### src/rtl/alu_req_arbiter.sv
// Two-requester round-robin front end for a single shared 4-bit ALU.
// Runs one operation at a time: accept, wait ALU_LAT cycles, hold the result until the requester takes it.
`timescale 1ns/1ps

module alu_req_arbiter #(
    parameter int unsigned ALU_LAT = 1
) (
    input  logic       clk,
    input  logic       rst,
    input  logic       req_valid_0,
    output logic       req_ready_0,
    input  logic [2:0] req_func_0,
    input  logic [3:0] req_a_0,
    input  logic [3:0] req_b_0,
    output logic       resp_valid_0,
    input  logic       resp_ready_0,
    output logic [7:0] resp_data_0,
    input  logic       req_valid_1,
    output logic       req_ready_1,
    input  logic [2:0] req_func_1,
    input  logic [3:0] req_a_1,
    input  logic [3:0] req_b_1,
    output logic       resp_valid_1,
    input  logic       resp_ready_1,
    output logic [7:0] resp_data_1,
    output logic [2:0] alu_func,
    output logic [3:0] alu_a,
    output logic [3:0] alu_b,
    input  logic [3:0] alu_result,
    input  logic       alu_cout,
    input  logic       alu_overflow,
    input  logic       alu_zero,
    output logic       busy,
    output logic [7:0] op_count
);

    localparam int unsigned CNT_W = 4;

    typedef enum logic [1:0] {
        IDLE = 2'd0,
        EXEC = 2'd1,
        RESP = 2'd2
    } state_t;

    state_t           state, state_nxt;
    logic             last_grant, last_grant_nxt;
    logic             grant_id, grant_id_nxt;
    logic [CNT_W-1:0] cnt, cnt_nxt;
    logic [2:0]       alu_func_nxt;
    logic [3:0]       alu_a_nxt, alu_b_nxt;
    logic             resp_valid_0_nxt, resp_valid_1_nxt;
    logic [7:0]       resp_data_0_nxt, resp_data_1_nxt;
    logic [7:0]       op_count_nxt;
    logic             grant_sel;
    logic [7:0]       captured;
    logic             resp_taken;

    // Next-state, combinational ready and register updates for the transaction FSM
    always_comb begin
        state_nxt        = state;
        last_grant_nxt   = last_grant;
        grant_id_nxt     = grant_id;
        cnt_nxt          = cnt;
        alu_func_nxt     = alu_func;
        alu_a_nxt        = alu_a;
        alu_b_nxt        = alu_b;
        resp_valid_0_nxt = resp_valid_0;
        resp_valid_1_nxt = resp_valid_1;
        resp_data_0_nxt  = resp_data_0;
        resp_data_1_nxt  = resp_data_1;
        op_count_nxt     = op_count;
        req_ready_0      = 1'b0;
        req_ready_1      = 1'b0;
        // On a tie the requester that did not win last time is chosen
        grant_sel        = (req_valid_0 && req_valid_1) ? ~last_grant : req_valid_1;
        captured         = {1'b0, alu_zero, alu_overflow, alu_cout, alu_result};
        resp_taken       = grant_id ? resp_ready_1 : resp_ready_0;

        case (state)
            IDLE: begin
                req_ready_0 = req_valid_0 && !grant_sel;
                req_ready_1 = req_valid_1 && grant_sel;
                if (req_valid_0 || req_valid_1) begin
                    alu_func_nxt   = grant_sel ? req_func_1 : req_func_0;
                    alu_a_nxt      = grant_sel ? req_a_1 : req_a_0;
                    alu_b_nxt      = grant_sel ? req_b_1 : req_b_0;
                    grant_id_nxt   = grant_sel;
                    last_grant_nxt = grant_sel;
                    cnt_nxt        = CNT_W'(ALU_LAT - 1);
                    state_nxt      = EXEC;
                end
            end
            EXEC: begin
                if (cnt != '0) begin
                    cnt_nxt = cnt - CNT_W'(1);
                end else begin
                    if (grant_id) begin
                        resp_valid_1_nxt = 1'b1;
                        resp_data_1_nxt  = captured;
                    end else begin
                        resp_valid_0_nxt = 1'b1;
                        resp_data_0_nxt  = captured;
                    end
                    state_nxt = RESP;
                end
            end
            RESP: begin
                if (resp_taken) begin
                    resp_valid_0_nxt = 1'b0;
                    resp_valid_1_nxt = 1'b0;
                    op_count_nxt     = op_count + 8'd1;
                    state_nxt        = IDLE;
                end
            end
            default: state_nxt = IDLE;
        endcase
    end

    // State and datapath registers with synchronous active-low reset
    always_ff @(posedge clk) begin
        if (!rst) begin
            state        <= IDLE;
            last_grant   <= 1'b1;
            grant_id     <= 1'b0;
            cnt          <= '0;
            alu_func     <= '0;
            alu_a        <= '0;
            alu_b        <= '0;
            resp_valid_0 <= 1'b0;
            resp_valid_1 <= 1'b0;
            resp_data_0  <= '0;
            resp_data_1  <= '0;
            op_count     <= '0;
        end else begin
            state        <= state_nxt;
            last_grant   <= last_grant_nxt;
            grant_id     <= grant_id_nxt;
            cnt          <= cnt_nxt;
            alu_func     <= alu_func_nxt;
            alu_a        <= alu_a_nxt;
            alu_b        <= alu_b_nxt;
            resp_valid_0 <= resp_valid_0_nxt;
            resp_valid_1 <= resp_valid_1_nxt;
            resp_data_0  <= resp_data_0_nxt;
            resp_data_1  <= resp_data_1_nxt;
            op_count     <= op_count_nxt;
        end
    end

    // Busy follows the registered state only
    assign busy = (state != IDLE);

endmodule
### config.mk
export PLATFORM = asap7
export DESIGN_NAME = alu_req_arbiter
export DESIGN_NICKNAME = d
export VERILOG_FILES = /design/src/rtl/alu_req_arbiter.sv
export SDC_FILE = /design/constraint.sdc
export NUM_CORES = 1
export LEC_CHECK = 0
export BUFFER_PORTS_ARGS = -buffer_cell BUFx2_ASAP7_75t_R
export CORE_ASPECT_RATIO = 2
export CORE_MARGIN = 0.75
export CORE_UTILIZATION = 30
export CORNER = BC
export DETAILED_ROUTE_END_ITERATION = 8
export GPL_TIMING_DRIVEN = 0
export PLACE_DENSITY_LB_ADDON = 0.3
export SLEW_MARGIN = 30
export SYNTH_ARGS = -nofsm -noshare
export SYNTH_HDL_FRONTEND = slang
export SYNTH_SLANG_ARGS = --single-unit
export TNS_END_PERCENT = 30
### constraint.sdc
# times in ps, capacitances in fF
create_clock -name clk -period 250 [get_ports clk]
set_clock_uncertainty 15 [all_clocks]
set_input_delay 25 -clock clk [delete_from_list [all_inputs] [get_ports clk]]
set_output_delay 25 -clock clk [all_outputs]
set_load 1 [all_outputs]
### asap7_excerpts/config.mk
# Some lines of asap7/config.mk
# The design's config.mk overrides what is set with ?=.
export DONT_USE_CELLS          = *x1p*_ASAP7* *xp*_ASAP7*
export DONT_USE_CELLS          += SDF* ICG*
export MIN_ROUTING_LAYER       ?= M2
export MIN_CLK_ROUTING_LAYER   ?= M4
export MAX_ROUTING_LAYER       ?= M7
### asap7_excerpts/tech.lef
# Some lines of asap7/lef/asap7_tech_1x_201209.lef
LAYER M2
  TYPE ROUTING ;
  DIRECTION HORIZONTAL ;
  WIDTH 0.018 ;
  PITCH 0.045 0.036 ;
END M2
LAYER M3
  TYPE ROUTING ;
  DIRECTION VERTICAL ;
  PITCH 0.036 ;
  WIDTH 0.018 ;
END M3
LAYER M4
  TYPE ROUTING ;
  DIRECTION HORIZONTAL ;
  PITCH 0.048 ;
  WIDTH 0.024 ;
END M4
LAYER M5
  TYPE ROUTING ;
  DIRECTION VERTICAL ;
  PITCH 0.048 ;
  WIDTH 0.024 ;
END M5
LAYER M6
  TYPE ROUTING ;
  DIRECTION HORIZONTAL ;
  PITCH 0.064 ;
  WIDTH 0.032 ;
END M6
LAYER M7
  TYPE ROUTING ;
  DIRECTION VERTICAL ;
  PITCH 0.064 ;
  WIDTH 0.032 ;
  TYPE ROUTING ;
  DIRECTION VERTICAL ;
END M7
# Some lines of asap7/lef/asap7sc7p5t_28_R_1x_220121a.lef
SITE asap7sc7p5t
  CLASS CORE ;
  SIZE 0.054 BY 0.270 ;
END asap7sc7p5t
### asap7_excerpts/setRC.tcl
# Some lines of asap7/setRC.tcl
# kohm/um and fF/um, for estimates until the routed wires are extracted.
set_layer_rc -layer M2 -resistance 4.62311E-02 -capacitance 1.84542E-01
set_layer_rc -layer M3 -resistance 3.63251E-02 -capacitance 1.53955E-01
set_layer_rc -layer M4 -resistance 2.03083E-02 -capacitance 1.89434E-01
set_layer_rc -layer M5 -resistance 1.93005E-02 -capacitance 1.71593E-01
set_layer_rc -layer M6 -resistance 1.18619E-02 -capacitance 1.76146E-01
set_layer_rc -layer M7 -resistance 1.25311E-02 -capacitance 1.47030E-01
set_wire_rc -signal -resistance 3.23151E-02 -capacitance 1.73323E-01
set_wire_rc -clock -resistance 5.13971E-02 -capacitance 1.44549E-01
### asap7_excerpts/cells.lib
/* Parts of the Liberty data used for synthesis and timing (excerpt, values as in the source).
   Cells: for some kinds of gate, the type with the most instances after synthesis of run 1. It also
   covers part of the worst setup path after layout of run 1. Delay tables are given for some arcs
   of that path. Further tables are examples, with their first few index points only. Units and
   nominal conditions, the same in each file, are given once. Other cells, attributes and tables are
   omitted. */
/* asap7/lib/NLDM/asap7sc7p5t_INVBUF_RVT_FF_nldm_220122.lib.gz */
library (asap7sc7p5t_INVBUF_RVT_FF_nldm_211120) {
  delay_model : table_lookup;
  capacitive_load_unit (1,ff);
  leakage_power_unit : "1pW";
  time_unit : "1ps";
  voltage_unit : "1V";
  nom_temperature : 0;
  nom_voltage : 0.77;
  operating_conditions (PVT_0P77V_0C) {
    process : 1;
    temperature : 0;
    voltage : 0.77;
  }
  cell (INVx1_ASAP7_75t_R) {
    area : 0.04374;
    leakage_power () {
      value : 32.6162;
    }
    pin (Y) {
      direction : output;
      function : "!A";
    }
    pin (A) {
      direction : input;
      capacitance : 0.683716;
      rise_capacitance : 0.683678;
      fall_capacitance : 0.683716;
    }
  }
}
/* asap7/lib/NLDM/asap7sc7p5t_OA_RVT_FF_nldm_211120.lib.gz */
library (asap7sc7p5t_OA_RVT_FF_nldm_211120) {
  lu_table_template (delay_template_7x7_x1) {
    variable_1 : input_net_transition;
    variable_2 : total_output_net_capacitance;
  }
  power_lut_template (power_template_7x7_x1) {
    variable_1 : input_transition_time;
    variable_2 : total_output_net_capacitance;
  }
  cell (OA211x2_ASAP7_75t_R) {
    area : 0.11664;
    leakage_power () {
      value : 109.87;
    }
    pin (Y) {
      direction : output;
      function : "(A1 * B * C) + (A2 * B * C)";
      internal_power () {
        related_pin : "C";
        when : "(!A1 * A2 * B)";
        rise_power (power_template_7x7_x1) {
          index_1 ("5, 10");
          index_2 ("1.44, 2.88, 5.76");
          values ( \
            "0.241871, 0.248194, 0.257926", \
            "0.239628, 0.245737, 0.255553" \
          );
        }
      }
    }
    pin (A1) {
      direction : input;
      capacitance : 0.541166;
      rise_capacitance : 0.536639;
      fall_capacitance : 0.541166;
    }
    pin (A2) {
      direction : input;
      capacitance : 0.570419;
      rise_capacitance : 0.570067;
      fall_capacitance : 0.570419;
    }
    pin (B) {
      direction : input;
      capacitance : 0.437017;
      rise_capacitance : 0.437017;
      fall_capacitance : 0.430291;
    }
    pin (C) {
      direction : input;
      capacitance : 0.447261;
      rise_capacitance : 0.447261;
      fall_capacitance : 0.439142;
    }
  }
  cell (OAI21x1_ASAP7_75t_R) {
    area : 0.11664;
    pin (Y) {
      direction : output;
      function : "(!A1 * !A2) + (!B)";
      timing () {
        related_pin : "A1";
        timing_sense : negative_unate;
        timing_type : combinational;
        cell_rise (delay_template_7x7_x1) {
          index_1 ("5, 10, 20, 40, 80, 160, 320");
          index_2 ("0.72, 1.44, 2.88, 5.76, 11.52, 23.04, 46.08");
          values ( \
            "7.6241, 9.54004, 13.247, 20.5936, 35.1885, 64.3767, 122.719", \
            "9.12952, 11.0154, 14.7337, 22.0504, 36.7651, 65.9289, 124.215", \
            "11.6419, 13.9745, 17.9575, 25.3339, 39.8842, 68.9281, 127.262", \
            "15.0582, 18.0923, 23.2044, 31.831, 46.4458, 75.3441, 133.735", \
            "19.9028, 23.8258, 30.5066, 41.588, 58.9753, 88.3953, 146.111", \
            "27.3357, 32.2726, 40.6349, 55.1452, 78.124, 113.971, 172.629", \
            "39.0794, 45.3435, 56.0742, 74.0835, 104.022, 150.002, 223.298" \
          );
        }
      }
    }
    pin (A1) {
      direction : input;
      capacitance : 1.23921;
      rise_capacitance : 1.23921;
      fall_capacitance : 1.22492;
    }
    pin (A2) {
      direction : input;
      capacitance : 1.07892;
      rise_capacitance : 1.07761;
      fall_capacitance : 1.07892;
    }
    pin (B) {
      direction : input;
      capacitance : 1.37889;
      rise_capacitance : 1.37827;
      fall_capacitance : 1.37889;
    }
  }
}
/* asap7/lib/NLDM/asap7sc7p5t_SEQ_RVT_FF_nldm_220123.lib */
library (asap7sc7p5t_SEQ_RVT_FF_nldm_220123) {
  lu_table_template (delay_template_7x7) {
    variable_1 : input_net_transition;
    variable_2 : total_output_net_capacitance;
  }
  power_lut_template (passive_power_template_7x1) {
    variable_1 : input_transition_time;
  }
  cell (DFFHQNx1_ASAP7_75t_R) {
    area : 0.2916;
    leakage_power () {
      value : 150.698;
    }
    pin (QN) {
      direction : output;
      function : "IQN";
      timing () {
        related_pin : "CLK";
        timing_sense : non_unate;
        timing_type : rising_edge;
        cell_fall (delay_template_7x7) {
          index_1 ("5, 10, 20, 40, 80, 160, 320");
          index_2 ("0.72, 1.44, 2.88, 5.76, 11.52, 23.04, 46.08");
          values ( \
            "32.221, 35.789, 41.5655, 50.4255, 65.2031, 92.4605, 145.878", \
            "33.746, 37.3171, 43.095, 51.954, 66.7169, 93.9906, 147.409", \
            "36.461, 40.0331, 45.8049, 54.6668, 69.46, 96.7046, 150.123", \
            "40.3932, 43.9543, 49.7248, 58.5865, 73.3693, 100.627, 154.045", \
            "45.564, 49.1282, 54.8955, 63.7651, 78.5317, 105.809, 159.231", \
            "52.3004, 55.8437, 61.6145, 70.4879, 85.2735, 112.537, 165.966", \
            "60.604, 64.1543, 69.9242, 78.7897, 93.5819, 120.861, 174.31" \
          );
        }
      }
    }
    pin (CLK) {
      direction : input;
      capacitance : 0.52201;
      rise_capacitance : 0.517449;
      fall_capacitance : 0.52201;
      internal_power () {
        when : "(!D * !QN)";
        fall_power (passive_power_template_7x1) {
          index_1 ("5, 10");
          values ( \
            "0.729938, 0.724046" \
          );
        }
      }
    }
    pin (D) {
      direction : input;
      capacitance : 0.62135;
      rise_capacitance : 0.62135;
      fall_capacitance : 0.619256;
    }
    ff (IQN,IQNN) {
      clocked_on : "CLK";
      next_state : "!D";
    }
  }
}
After elaboration in Yosys (flattened, before gate mapping)
Index checks and enable logic that the tools add are counted.
{ "totals": {"ff_bits": 43, "latch_bits": 0, "ramBits": 0, "rom_bits": 0, "in_bits": 35, "out_inout_bits": 40, "wordCells": 64, "mem_count": 0} }
{ "op_classes": {"addsub": 2, "n_mul": 0, "div": 0, "order_cmp": 0, "n_eq_ne": 8, "n_shift": 0, "n_mux": 21, "bitwise": 3, "n_reduce_logical": 18} }
{ "ops": {"columns": ["op", "n"], "rows": [
  ["$mux W4", 4],
  ["$ne A2 B2 Y1 const B", 6],
  ["$reduce_and A3 Y1", 4],
  ["$mux W1", 9],
  ["$add A8 B1 Y8 const B", 1],
  ["$pmux W4 S2", 1],
  ["$reduce_and A4 Y1", 2],
  ["$mux W2", 3],
  ["$pmux W2 S3", 1],
  ["$reduce_bool A2 Y1", 3],
  ["$pmux W1 S2", 2],
  ["$reduce_and A2 Y1", 2],
  ["$reduce_bool A4 Y1", 1],
  ["$sub A4 B1 Y4 const B", 1],
  ["$logic_and A1 B1 Y1", 3],
  ["$mux W3", 1],
  ["$not A1 Y1", 3],
  ["$eq A2 B1 Y1 const B", 1],
  ["$eq A2 B2 Y1 const B", 1],
  ["$logic_not A2 Y1", 1],
  ["$logic_not A1 Y1", 1],
  ["$logic_or A1 B1 Y1", 1]
]} }

Logic depth before layout (Yosys ltp)
Gate-level depths: netlist of run 1.
{ "logic_depth": {"word_depth": 5, "depth_mapped": 6, "depth_no_buf": 4} }

Least setup slack after synthesis of run 1
No wires, ideal clock.
{ "synth_timing": {"path_kind": "register to register", "startpoint": "register cnt[0]", "endpoint": "register resp_valid_0", "setup_time_ps": 15.2, "arrival_ps": 158.2, "required_ps": 219.8, "setup_slack_ps": 61.6, "stages_incl_launch_ff": 7, "n_path_buf": 2, "synth_period_minus_slack_ps": 188.4, "cell_sequence": "DFFHQNx1 NAND3x2 OR5x1 BUFx6f BUFx12f NAND2x2 AND3x2"} }
{ "synth_between": {"elab_chain_cells": 3} }
{ "synth_lines": {"columns": ["item", "line", "text"], "rows": [
  ["start: declaration", "48", "logic [CNT_W-1:0] cnt, cnt_nxt;"],
  ["start signal: assignment", "138", "cnt <= cnt_nxt;"],
  ["$reduce_bool A4 Y1", "94", "if (cnt != '0) begin"],
  ["$ne A2 B2 Y1 (no source line)", null, null],
  ["$reduce_and A4 Y1 (no source line)", null, null],
  ["end signal: assignment", "142", "resp_valid_0 <= resp_valid_0_nxt;"],
  ["end: declaration", "15", "output logic resp_valid_0,"]
]} }
Every way passes these cells.
A chain may end at the register's enable or synchronous reset.

Final worst setup path of run 1
{ "layout_timing": {"startpoint": "register last_grant", "endpoint": "output req_ready_0"} }
{ "layout_between": {"elab_chain_cells": 5} }
{ "layout_lines": {"columns": ["item", "line", "text"], "rows": [
  ["start: declaration", "46", "logic last_grant, last_grant_nxt;"],
  ["start signal: assignment", "136", "last_grant <= last_grant_nxt;"],
  ["$not A1 Y1", "75", "grant_sel = (req_valid_0 && req_valid_1) ? ~last_grant : req_valid_1;"],
  ["$mux W1", "75", null],
  ["$logic_not A1 Y1", "81", "req_ready_0 = req_valid_0 && !grant_sel;"],
  ["$logic_and A1 B1 Y1", "81", null],
  ["$mux W1", "79", "case (state)"],
  ["end: declaration", "11", "output logic req_ready_0,"]
]} }
Every way passes these cells.

Cells and area after synthesis of run 1, for the excerpt's cell types
{ "synth_cell_usage": {"columns": ["cell", "n", "total_area_um2"], "rows": [
  ["INVx1", 47, 2.056],
  ["DFFHQNx1", 43, 12.539],
  ["OA211x2", 27, 3.149],
  ["OAI21x1", 2, 0.233],
  ["types not in the excerpt (25)", 134, 13.793],
  ["all cells", 253, 31.770]
]} }

Worst setup path after layout of run 1, arc by arc
Loads are pin plus wire capacitance. Wire resistance can move a delay away from a plain table lookup.
{ "layout_launch": {"path_kind": "register to output", "launch_clk_at_ps": 42.6} }
{ "layout_arcs": {"columns": ["cell", "arc", "edges", "input_wire_delay_ps", "input_transition_ps", "output_load_fF", "arc_delay_ps"], "rows": [
  ["DFFHQNx1", "CLK -> QN", "rise -> fall", 0.0, 19.1, 3.54, 47.4],
  ["OAI21x1", "A1 -> Y", "fall -> rise", 0.5, 28.8, 3.45, 21.8],
  ["BUFx2", "A -> Y", "rise -> rise", 0.2, 29.5, 8.26, 28.2],
  ["AND3x1", "C -> Y", "rise -> rise", 0.6, 29.1, 0.73, 19.8],
  ["BUFx2", "A -> Y", "rise -> rise", 0.1, 9.3, 1.17, 13.7]
]} }
{ "layout_path_end": {"arrival_ps": 175.0, "required_ps": 210.0, "setup_slack_ps": 35.0} }

==> results of run 1 <==
through the flow:
step / power (mW) / utilization (%) / hold WS [ps] / setup WS [ps]
3_3_place_gp: 0.478 / 38.7 / 23.4 / 53.7
6_report: 0.623 / 41.4 / 1.74 / 35.0
4_1_cts: 0.629 / 41.4 / 0.604 / 35.3
5_1_grt: 0.644 / 41.4 / 1.35 / 30.7
3_5_place_dp: 0.479 / 38.7 / 24.0 / 53.3
2_1_floorplan: 0.431 / - / 21.1 / 61.6
report_power, final:
group / switching, mW / internal [mW] / total [mW]
clock network: 0.0878 / 0.0575 / 0.145
logic: 0.0784 / 0.0971 / 0.176
registers: 0.0127 / 0.289 / 0.302
total: 0.179 / 0.444 / 0.623
cells by family after synthesis:
family | Yosys count | share of synthesized area, %
flops | 43 | 39.5
simple gates | 62 | 19.2
other cells | 1 | 0.138
buf+inv | 67 | 12.7
compound gates | 80 | 28.5
registers in the layout, summed over array words and instances, names as in the netlist:
name / flops
resp_valid_1: 1
state: 2
alu_a: 4
alu_func: 3
resp_data_1: 7
resp_data_0: 7
resp_valid_0: 1
cnt: 4
last_grant: 1
grant_id: 1
alu_b: 4
op_count: 8
worst max-delay path: stages (launching register included):
cell and delay (ps):
DFFHQNx1 47, OAI21x1 22, BUFx2 28, AND3x1 20
BUFx2 14
final cells by class:
cell class | count | area (um2)
buffer | 19 | 1.92
clock buffer | 6 | 0.583
clock inverter | 2 | 0.146
fill | 543 | 60.7
inverter | 48 | 2.11
multi-input combinational | 142 | 15.1
sequential | 43 | 12.5
tap | 106 | 3.09
tie | 2 | 0.0875
timing repair buffer | 99 | 7.22
metal layers:
metal  up-vias  wire [um]
M4          32         50
M6           0          0
M1        1069          -
M5           0         24
M2        1278        220
M3         122        378
M7           -          0
what timing repair did:
action,in CTS,in global routing
setup buffers,0,0
endpoints found under the hold margin,28,0
hold buffers,28,0
cells in the mapped netlist, drive strengths merged:
cell type	n	area share, %
AOI21	4	1.5
AND5	2	0.73
NAND3	1	0.92
NAND2	20	5.9
AO31	4	2.9
TIELO	1	0.14
AND2	6	1.7
AO21	16	4.4
OAI21	2	0.73
BUF	19	6.1
AND4	4	1.3
NOR2	5	1.4
OA21	24	7.7
OA211	27	9.9
OR5	3	1.1
AO32	1	0.37
OR4	6	1.9
DFFHQN	43	39
AO221	2	0.92
INV	48	6.7
OR3	5	1.5
AND3	10	2.8
worst max-delay path by stage:
stage | from | endpoint | cells past startpoint
floorplan | cnt[0] | resp_valid_0 | 6
detailed placement | cnt[0] | resp_valid_0 | 6
global route | last_grant | req_ready_0 | 4
global placement | cnt[0] | resp_valid_0 | 6
finish | last_grant | req_ready_0 | 4
CTS | last_grant | req_ready_0 | 4
==> flow_metrics.env, run 1 <==
export IMPL_status="completed"
export IMPL_crit_arrival_ps=175
export IMPL_max_cap_violations=0
export IMPL_setup_viol=0
export IMPL_nNetsFinal=395
export IMPL_reg2reg_to="resp_valid_0"
export IMPL_track_usage_pct=5.99
export IMPL_netlist_instances=253
export IMPL_cts_root_buf="BUFx4"
export IMPL_syn2layout_area_growth_pct=34.9
export IMPL_dieWidth_um=8.78
export IMPL_ant_nets=0
export IMPL_first_iter_violations=63
export IMPL_tns_ps=0
export IMPL_io_pin_count=75
export IMPL_worstReg2RegStart="cnt[0]"
export IMPL_dpl_cell_area_um2=40.1
export IMPL_ys_seq_area_share_pct=39.5
export IMPL_cts_resized=0
export IMPL_core_area_um2=104
export IMPL_p_leak_nw=25.6
export IMPL_numPlacedInstances=431
export IMPL_clkSlewWorstSetupHoldPaths_ps=19
export IMPL_hpwlAfterDp_um=534
export IMPL_layout_commonest_cell="BUFx2"
export IMPL_die_height_um=16.1
export IMPL_wl_per_cell_um=1.44
export IMPL_clk_path_buf_depth=2
export IMPL_drcViolationCount=0
export IMPL_slew_viol_final=0
export IMPL_hold_viol=0
export IMPL_peakVddDrop_uv=3020
export IMPL_htreeDepth=2
export IMPL_hp_class="primary input to flop"
export IMPL_top_usage_layer="M3"
export IMPL_fin_area_um2=42.9
export IMPL_grt_overflow_total=0
export IMPL_rsz0062_at_grt="no"
export IMPL_hold_depth=3
export IMPL_grt_use_m2_pct=9.80
export IMPL_min_from="req_valid_1"
export IMPL_ff2ff_setup_slack_ps=55
export IMPL_worstMarginPinSlew_ps=49.6
export IMPL_holdPathEnd="cnt[0]"
export IMPL_insertion_delay_ps=43
export IMPL_initial_core_util_pct=30.7
export IMPL_wl_um=673
export IMPL_final_cell_mix="BUFx2, INVx1, DFFHQNx1"
export IMPL_syn_avg_cell_area_um2=0.126
export IMPL_worst_endpoint_required_ps=210
export IMPL_port_buffer_count=71
export IMPL_critPathLaunchType="flop"
export IMPL_antennaDiodeCount=0
export IMPL_p_per_area_mw_per_mm2=14500
export IMPL_finalNonFillerCells=467
export IMPL_vias=2501
export IMPL_die_area_um2=141
export IMPL_yosysUniqueCellTypes=29
export IMPL_m4_usage_pct=2.29
export IMPL_clock_fmax_mhz=4650
export IMPL_finalCriticalPeriod_ps=215
export IMPL_numCtsBuffers=5
export IMPL_r2r_cells=6
export IMPL_drt_first_pass_iters=4
export IMPL_criticalPathCategory="flop to primary output"
export IMPL_use_m3_pct=14.2
export IMPL_crit_fanout=10
export IMPL_syn_area_um2=31.8
export IMPL_grt_pass1_wl_um=1090
export IMPL_cts_tree="built"
export IMPL_drive_gt1_share_pct=53.7
export IMPL_place_gp_congestion=0.528
export IMPL_via_per_inst=5.36
export IMPL_grt_start_max_net_pins=14
export IMPL_yosys_register_bits=43
export IMPL_fin_crit_sh_pct=86.0
export IMPL_row_count=53
export IMPL_ys_warnings_count=1
export IMPL_cp_end_kind="primary output"
export IMPL_cts_sinks=43
export IMPL_grt_pass1_vias=2516
export IMPL_max_slew_margin_pct=84.5
(Power assumes the default switching activity.)
==> inputs of run 2 (changes only) <==
Settings changed: MAX_ROUTING_LAYER set to M5.
==> flow_metrics.env, run 2 (synthesis gave the netlist of run 1 again) <==
export IMPL_endpoint="req_ready_0"
export IMPL_finalNonFillerCells=467
export IMPL_track_usage_pct=7.81
export IMPL_hpwlAfterDp_um=534
export IMPL_slew_viol_final=0
export IMPL_io_pin_count=75
export IMPL_antennaDiodeCount=0
export IMPL_cts_root_buf="BUFx4"
export IMPL_status="completed"
export IMPL_wl_um=676
export IMPL_htreeDepth=2
export IMPL_insertion_delay_ps=42
export IMPL_whs_ps=2.43
export IMPL_cts_sinks=43
export IMPL_fin_util_pct=41.4
export IMPL_core_area_um2=104
export IMPL_crit_arrival_ps=174
export IMPL_first_iter_violations=51
export IMPL_die_area_um2=141
export IMPL_r2r_cells=6
export IMPL_peakVddDrop_uv=3000
export IMPL_nNetsFinal=395
export IMPL_worst_endpoint_required_ps=210
export IMPL_wl_m4_um=36
export IMPL_cts_tree="built"
export IMPL_row_count=53
export IMPL_fin_crit_sh_pct=85.7
export IMPL_drcViolationCount=0
export IMPL_setup_viol=0
export IMPL_pre_cts_slack_ps=53.3
export IMPL_worstMarginPinSlew_ps=49.5
export IMPL_postCtsSetupBuffers=0
export IMPL_p_per_area_mw_per_mm2=14500
export IMPL_numPlacedInstances=431
export IMPL_cp_end_kind="primary output"
export IMPL_grt_overflow_total=0
export IMPL_m2_length_um=235
export IMPL_syn2layout_area_growth_pct=34.9
export IMPL_grt_pass1_vias=2519
export IMPL_tns_ps=0
export IMPL_vias=2500
export IMPL_wl_m3_um=375
export IMPL_reg2reg_to="resp_valid_0"
export IMPL_largest_reg_flops=8
export IMPL_dieWidth_um=8.78
export IMPL_p_leak_nw=25.6
export IMPL_criticalPathCategory="flop to primary output"
export IMPL_via_per_inst=5.35
export IMPL_ant_nets=0
export IMPL_initial_core_util_pct=30.7
export IMPL_max_cap_violations=0
export IMPL_hp_class="primary input to flop"
export IMPL_regMostFlops="op_count"
export IMPL_worstSetupStartpoint="last_grant"
export IMPL_drive_gt1_share_pct=53.7
export IMPL_clock_fmax_mhz=4670
export IMPL_ff2ff_setup_slack_ps=56
export IMPL_grt_pass1_wl_um=1090
export IMPL_setup_slack_ps=35.8
export IMPL_holdBufCountCts=28
export IMPL_max_slew_margin_pct=84.5
export IMPL_hold_viol=0
export IMPL_clkSlewWorstSetupHoldPaths_ps=19
export IMPL_wl_per_cell_um=1.45
export IMPL_worstReg2RegStart="cnt[0]"
export IMPL_clk_path_buf_depth=2
export IMPL_place_gp_congestion=0.578
export IMPL_finalCriticalPeriod_ps=214
export IMPL_fill_cells=543
export IMPL_critPathLaunchType="flop"
export IMPL_numCtsBuffers=5
export IMPL_grt_start_max_net_pins=14
export IMPL_port_buffer_count=71
export IMPL_die_height_um=16.1
export IMPL_reg_largest_list="op_count (8), resp_data_0 (7), resp_data_1 (7)"
export IMPL_crit_fanout=10
export IMPL_final_cell_mix="BUFx2, INVx1, DFFHQNx1"
export IMPL_layout_commonest_cell="BUFx2"
export IMPL_rsz0062_at_grt="no"
export IMPL_cts_resized=0
export IMPL_drt_first_pass_iters=3
run 2: cell counts in the layout (fill, tap and decap cells not counted):
No cell type changed its count.
run 2: critical path, cell delays in order (launching register included):
cell and delay [ps]:
DFFHQNx1 47, OAI21x1 22, BUFx2 28, AND3x1 20, BUFx2 14
run 2: worst min path at each step:
| stage | startpoint | cells after the start | endpoint | slack, ps |
|---|---|---|---|---|
| CTS | req_valid_1 | 3 | cnt[0] | 0.6 |
| global placement | op_count[1] | 1 | op_count[1] | 23 |
| global route | req_valid_1 | 3 | cnt[0] | 1 |
| finish | req_valid_1 | 3 | cnt[0] | 2 |
| detailed placement | op_count[1] | 1 | op_count[1] | 24 |
| floorplan | alu_result[0] | 1 | resp_data_0[0] | 21 |
run 2: per-layer routing:
metal	share of wire, %	track usage (%)
M7	0	-
M6	0	-
M5	4.3	2.70
M4	5.3	1.62
M3	55	14.0
M2	35	10.4
run 2: area by class of cell:
type                    count  area (um2)  area share [%]
multi-input cells         142        15.1            35.4
plain buffers              19        1.92            4.49
clock inverters             2       0.146           0.340
repair buffers             99        7.22            16.8
well taps                 106        3.09            7.21
clock buffers               6       0.583            1.36
inverters                  48        2.11            4.93
tie cells                   2      0.0875           0.204
flip-flops and latches     43        12.5            29.3
run 2: report_power, final:
group | switching (mW) | internal (mW) | total (mW)
Clock | 0.0875 | 0.0575 | 0.145
Sequential | 0.0127 | 0.289 | 0.302
Combinational | 0.0784 | 0.0971 | 0.176
run 2: stage by stage:
step	power [mW]	instance area, um2
floorplan	0.431	31.8
global placement	0.478	40.1
detailed placement	0.479	40.1
CTS	0.629	42.9
global route	0.644	42.9
finish	0.623	42.9
==> inputs of run 3 (changes only) <==
Settings changed: PLACE_DENSITY_LB_ADDON 0.3 to 0.08.
Clock period 250 ps to 240 ps, I/O delays scaled along.
==> flow_metrics.env, run 3 (synthesis gave the netlist of run 1 again) <==
export IMPL_status="completed"
export IMPL_reg_largest_list="op_count (8), resp_data_0 (7), resp_data_1 (7)"
export IMPL_wl_m4_um=46
export IMPL_critPathLaunchType="flop"
export IMPL_worstReg2RegStart="cnt[0]"
export IMPL_clkSlewWorstSetupHoldPaths_ps=19
export IMPL_track_usage_pct=8.72
export IMPL_crit_arrival_ps=175
export IMPL_drcViolationCount=0
export IMPL_min_from="req_valid_1"
export IMPL_cp_cell_sequence="OAI21x1 > BUFx2 > AND3x1 > BUFx2"
export IMPL_wl_um=734
export IMPL_via_per_inst=5.34
export IMPL_pre_cts_slack_ps=43.1
export IMPL_initial_core_util_pct=30.7
export IMPL_grt_overflow_total=0
export IMPL_first_iter_violations=42
export IMPL_critPathBufInv=2
export IMPL_criticalPathCategory="flop to primary output"
export IMPL_port_buffer_count=71
export IMPL_worstMarginPinSlew_ps=48.0
export IMPL_place_gp_congestion=0.585
export IMPL_io_pin_count=75
export IMPL_p_leak_nw=25.8
export IMPL_hp_class="primary input to flop"
export IMPL_slowest_stage="DFFHQNx1"
export IMPL_whs_ps=1.86
export IMPL_worstSetupStartpoint="last_grant"
export IMPL_die_area_um2=141
export IMPL_cp_depth=4
export IMPL_cts_resized=0
export IMPL_dieWidth_um=8.78
export IMPL_max_cap_violations=0
export IMPL_cp_end_kind="primary output"
export IMPL_die_height_um=16.1
export IMPL_p_int_uw=493
export IMPL_antennaDiodeCount=0
export IMPL_power_frac_seq_pct=46.1
export IMPL_wl_per_cell_um=1.57
export IMPL_crit_fanout=10
export IMPL_postCtsSetupBuffers=0
export IMPL_p_sw_uw=190
export IMPL_hpwlAfterDp_um=566
export IMPL_syn2layout_area_growth_pct=35.5
export IMPL_crit_family="flip-flops"
export IMPL_hold_depth=3
export IMPL_critPathMaxStageDelay_ps=47
export IMPL_fill_cells=568
export IMPL_row_count=53
export IMPL_p_per_area_mw_per_mm2=15900
export IMPL_cts_tree="built"
export IMPL_fin_crit_sh_pct=89.1
export IMPL_ant_nets=0
export IMPL_htreeDepth=2
export IMPL_core_area_um2=104
export IMPL_finalCriticalPeriod_ps=214
export IMPL_vias=2492
export IMPL_clock_fmax_mhz=4670
export IMPL_m2_length_um=257
export IMPL_tns_ps=0
export IMPL_layout_commonest_cell="BUFx2"
export IMPL_combinationalPowerShare_pct=26.9
export IMPL_max_slew_margin_pct=85.0
export IMPL_rsz0062_at_grt="no"
export IMPL_final_cell_mix="BUFx2, INVx1, DFFHQNx1"
export IMPL_drive_gt1_share_pct=53.7
export IMPL_slew_viol_final=0
export IMPL_worst_endpoint_required_ps=201
export IMPL_setup_slack_ps=26.1
export IMPL_clkPwrFrac_pct=27.0
export IMPL_numCtsBuffers=5
export IMPL_largest_reg_flops=8
export IMPL_wl_m3_um=403
export IMPL_grt_pass1_vias=2574
export IMPL_cts_sinks=43
export IMPL_grt_start_max_net_pins=14
export IMPL_drt_first_pass_iters=4
export IMPL_clk_path_buf_depth=2
export IMPL_regMostFlops="op_count"
export IMPL_hold_viol=0
export IMPL_grt_pass1_wl_um=1200
export IMPL_cts_root_buf="BUFx4"
export IMPL_r2r_cells=6
export IMPL_swShare_pct=27.8
export IMPL_cp_common_cell="BUFx2"
export IMPL_nNetsFinal=395
export IMPL_insertion_delay_ps=42
export IMPL_peakVddDrop_uv=4850
export IMPL_setup_viol=0
## run 3: cell count changes in the layout (fill, tap and decap cells not counted)
cell / change
BUFx12: +1
BUFx4f: +1
BUFx2: -1
INVx3: -1
## run 3: final timing paths
| kind | endpoint | slack, ps |
|---|---|---|
| worst max-delay path | req_ready_0 | 26 |
| worst min register to register | op_count[1] | 25 |
| worst max register to register | resp_data_0[5] | 46 |
| worst min-delay path | alu_b[3] | 2 |
## run 3: metrics by stage
stage	std cells	cell area [um2]	power [mW]	utilization, %
global route	467	43.1	0.707	41.6
finish	467	43.1	0.683	41.6
floorplan	254	31.8	0.449	-
global placement	431	40.1	0.500	38.7
detailed placement	431	40.1	0.500	38.7
CTS	467	43.1	0.689	41.6
## run 3: cell type report
cell class | count | area (um2) | share of cell area [%]
multi-input combinational | 142 | 15.1 | 35.2
sequential | 43 | 12.5 | 29.1
timing repair buffer | 99 | 7.22 | 16.8
tap | 106 | 3.09 | 7.18
inverter | 48 | 2.11 | 4.91
buffer | 19 | 1.92 | 4.47
clock buffer | 7 | 0.860 | 2.00
tie | 2 | 0.0875 | 0.203
clock inverter | 1 | 0.0729 | 0.169
## run 3: layer usage
layer | share of wire (%) | global-route usage [%]
M5 | 3.5 | 2.64
M6 | 0 | -
M4 | 6.3 | 1.73
M7 | 0 | -
M2 | 35 | 11.7
M3 | 55 | 15.9
## run 3: timing repair
| action | 4_1_cts | 5_1_grt |
|---|---|---|
| endpoints found under the setup margin | 0 | 0 |
| endpoints found under the hold margin | 28 | 0 |
| hold buffers | 28 | 0 |
## run 3: power groups by stage
stage / sequential, mW / combinational (mW) / clock (mW)
3_3_place_gp: 0.325 / 0.175 / 0
2_1_floorplan: 0.324 / 0.126 / 0
6_report: 0.315 / 0.184 / 0.184
4_1_cts: 0.315 / 0.186 / 0.188
3_5_place_dp: 0.325 / 0.175 / 0
5_1_grt: 0.316 / 0.195 / 0.197
## run 3: worst reg2reg max path, stage delays in order, from the launching register on
cell and delay [ps]:
DFFHQNx1 58, NAND3x2 14, OR5x1 37, BUFx6f 18, BUFx12f 16, NAND2x1 9
OA211x2 20
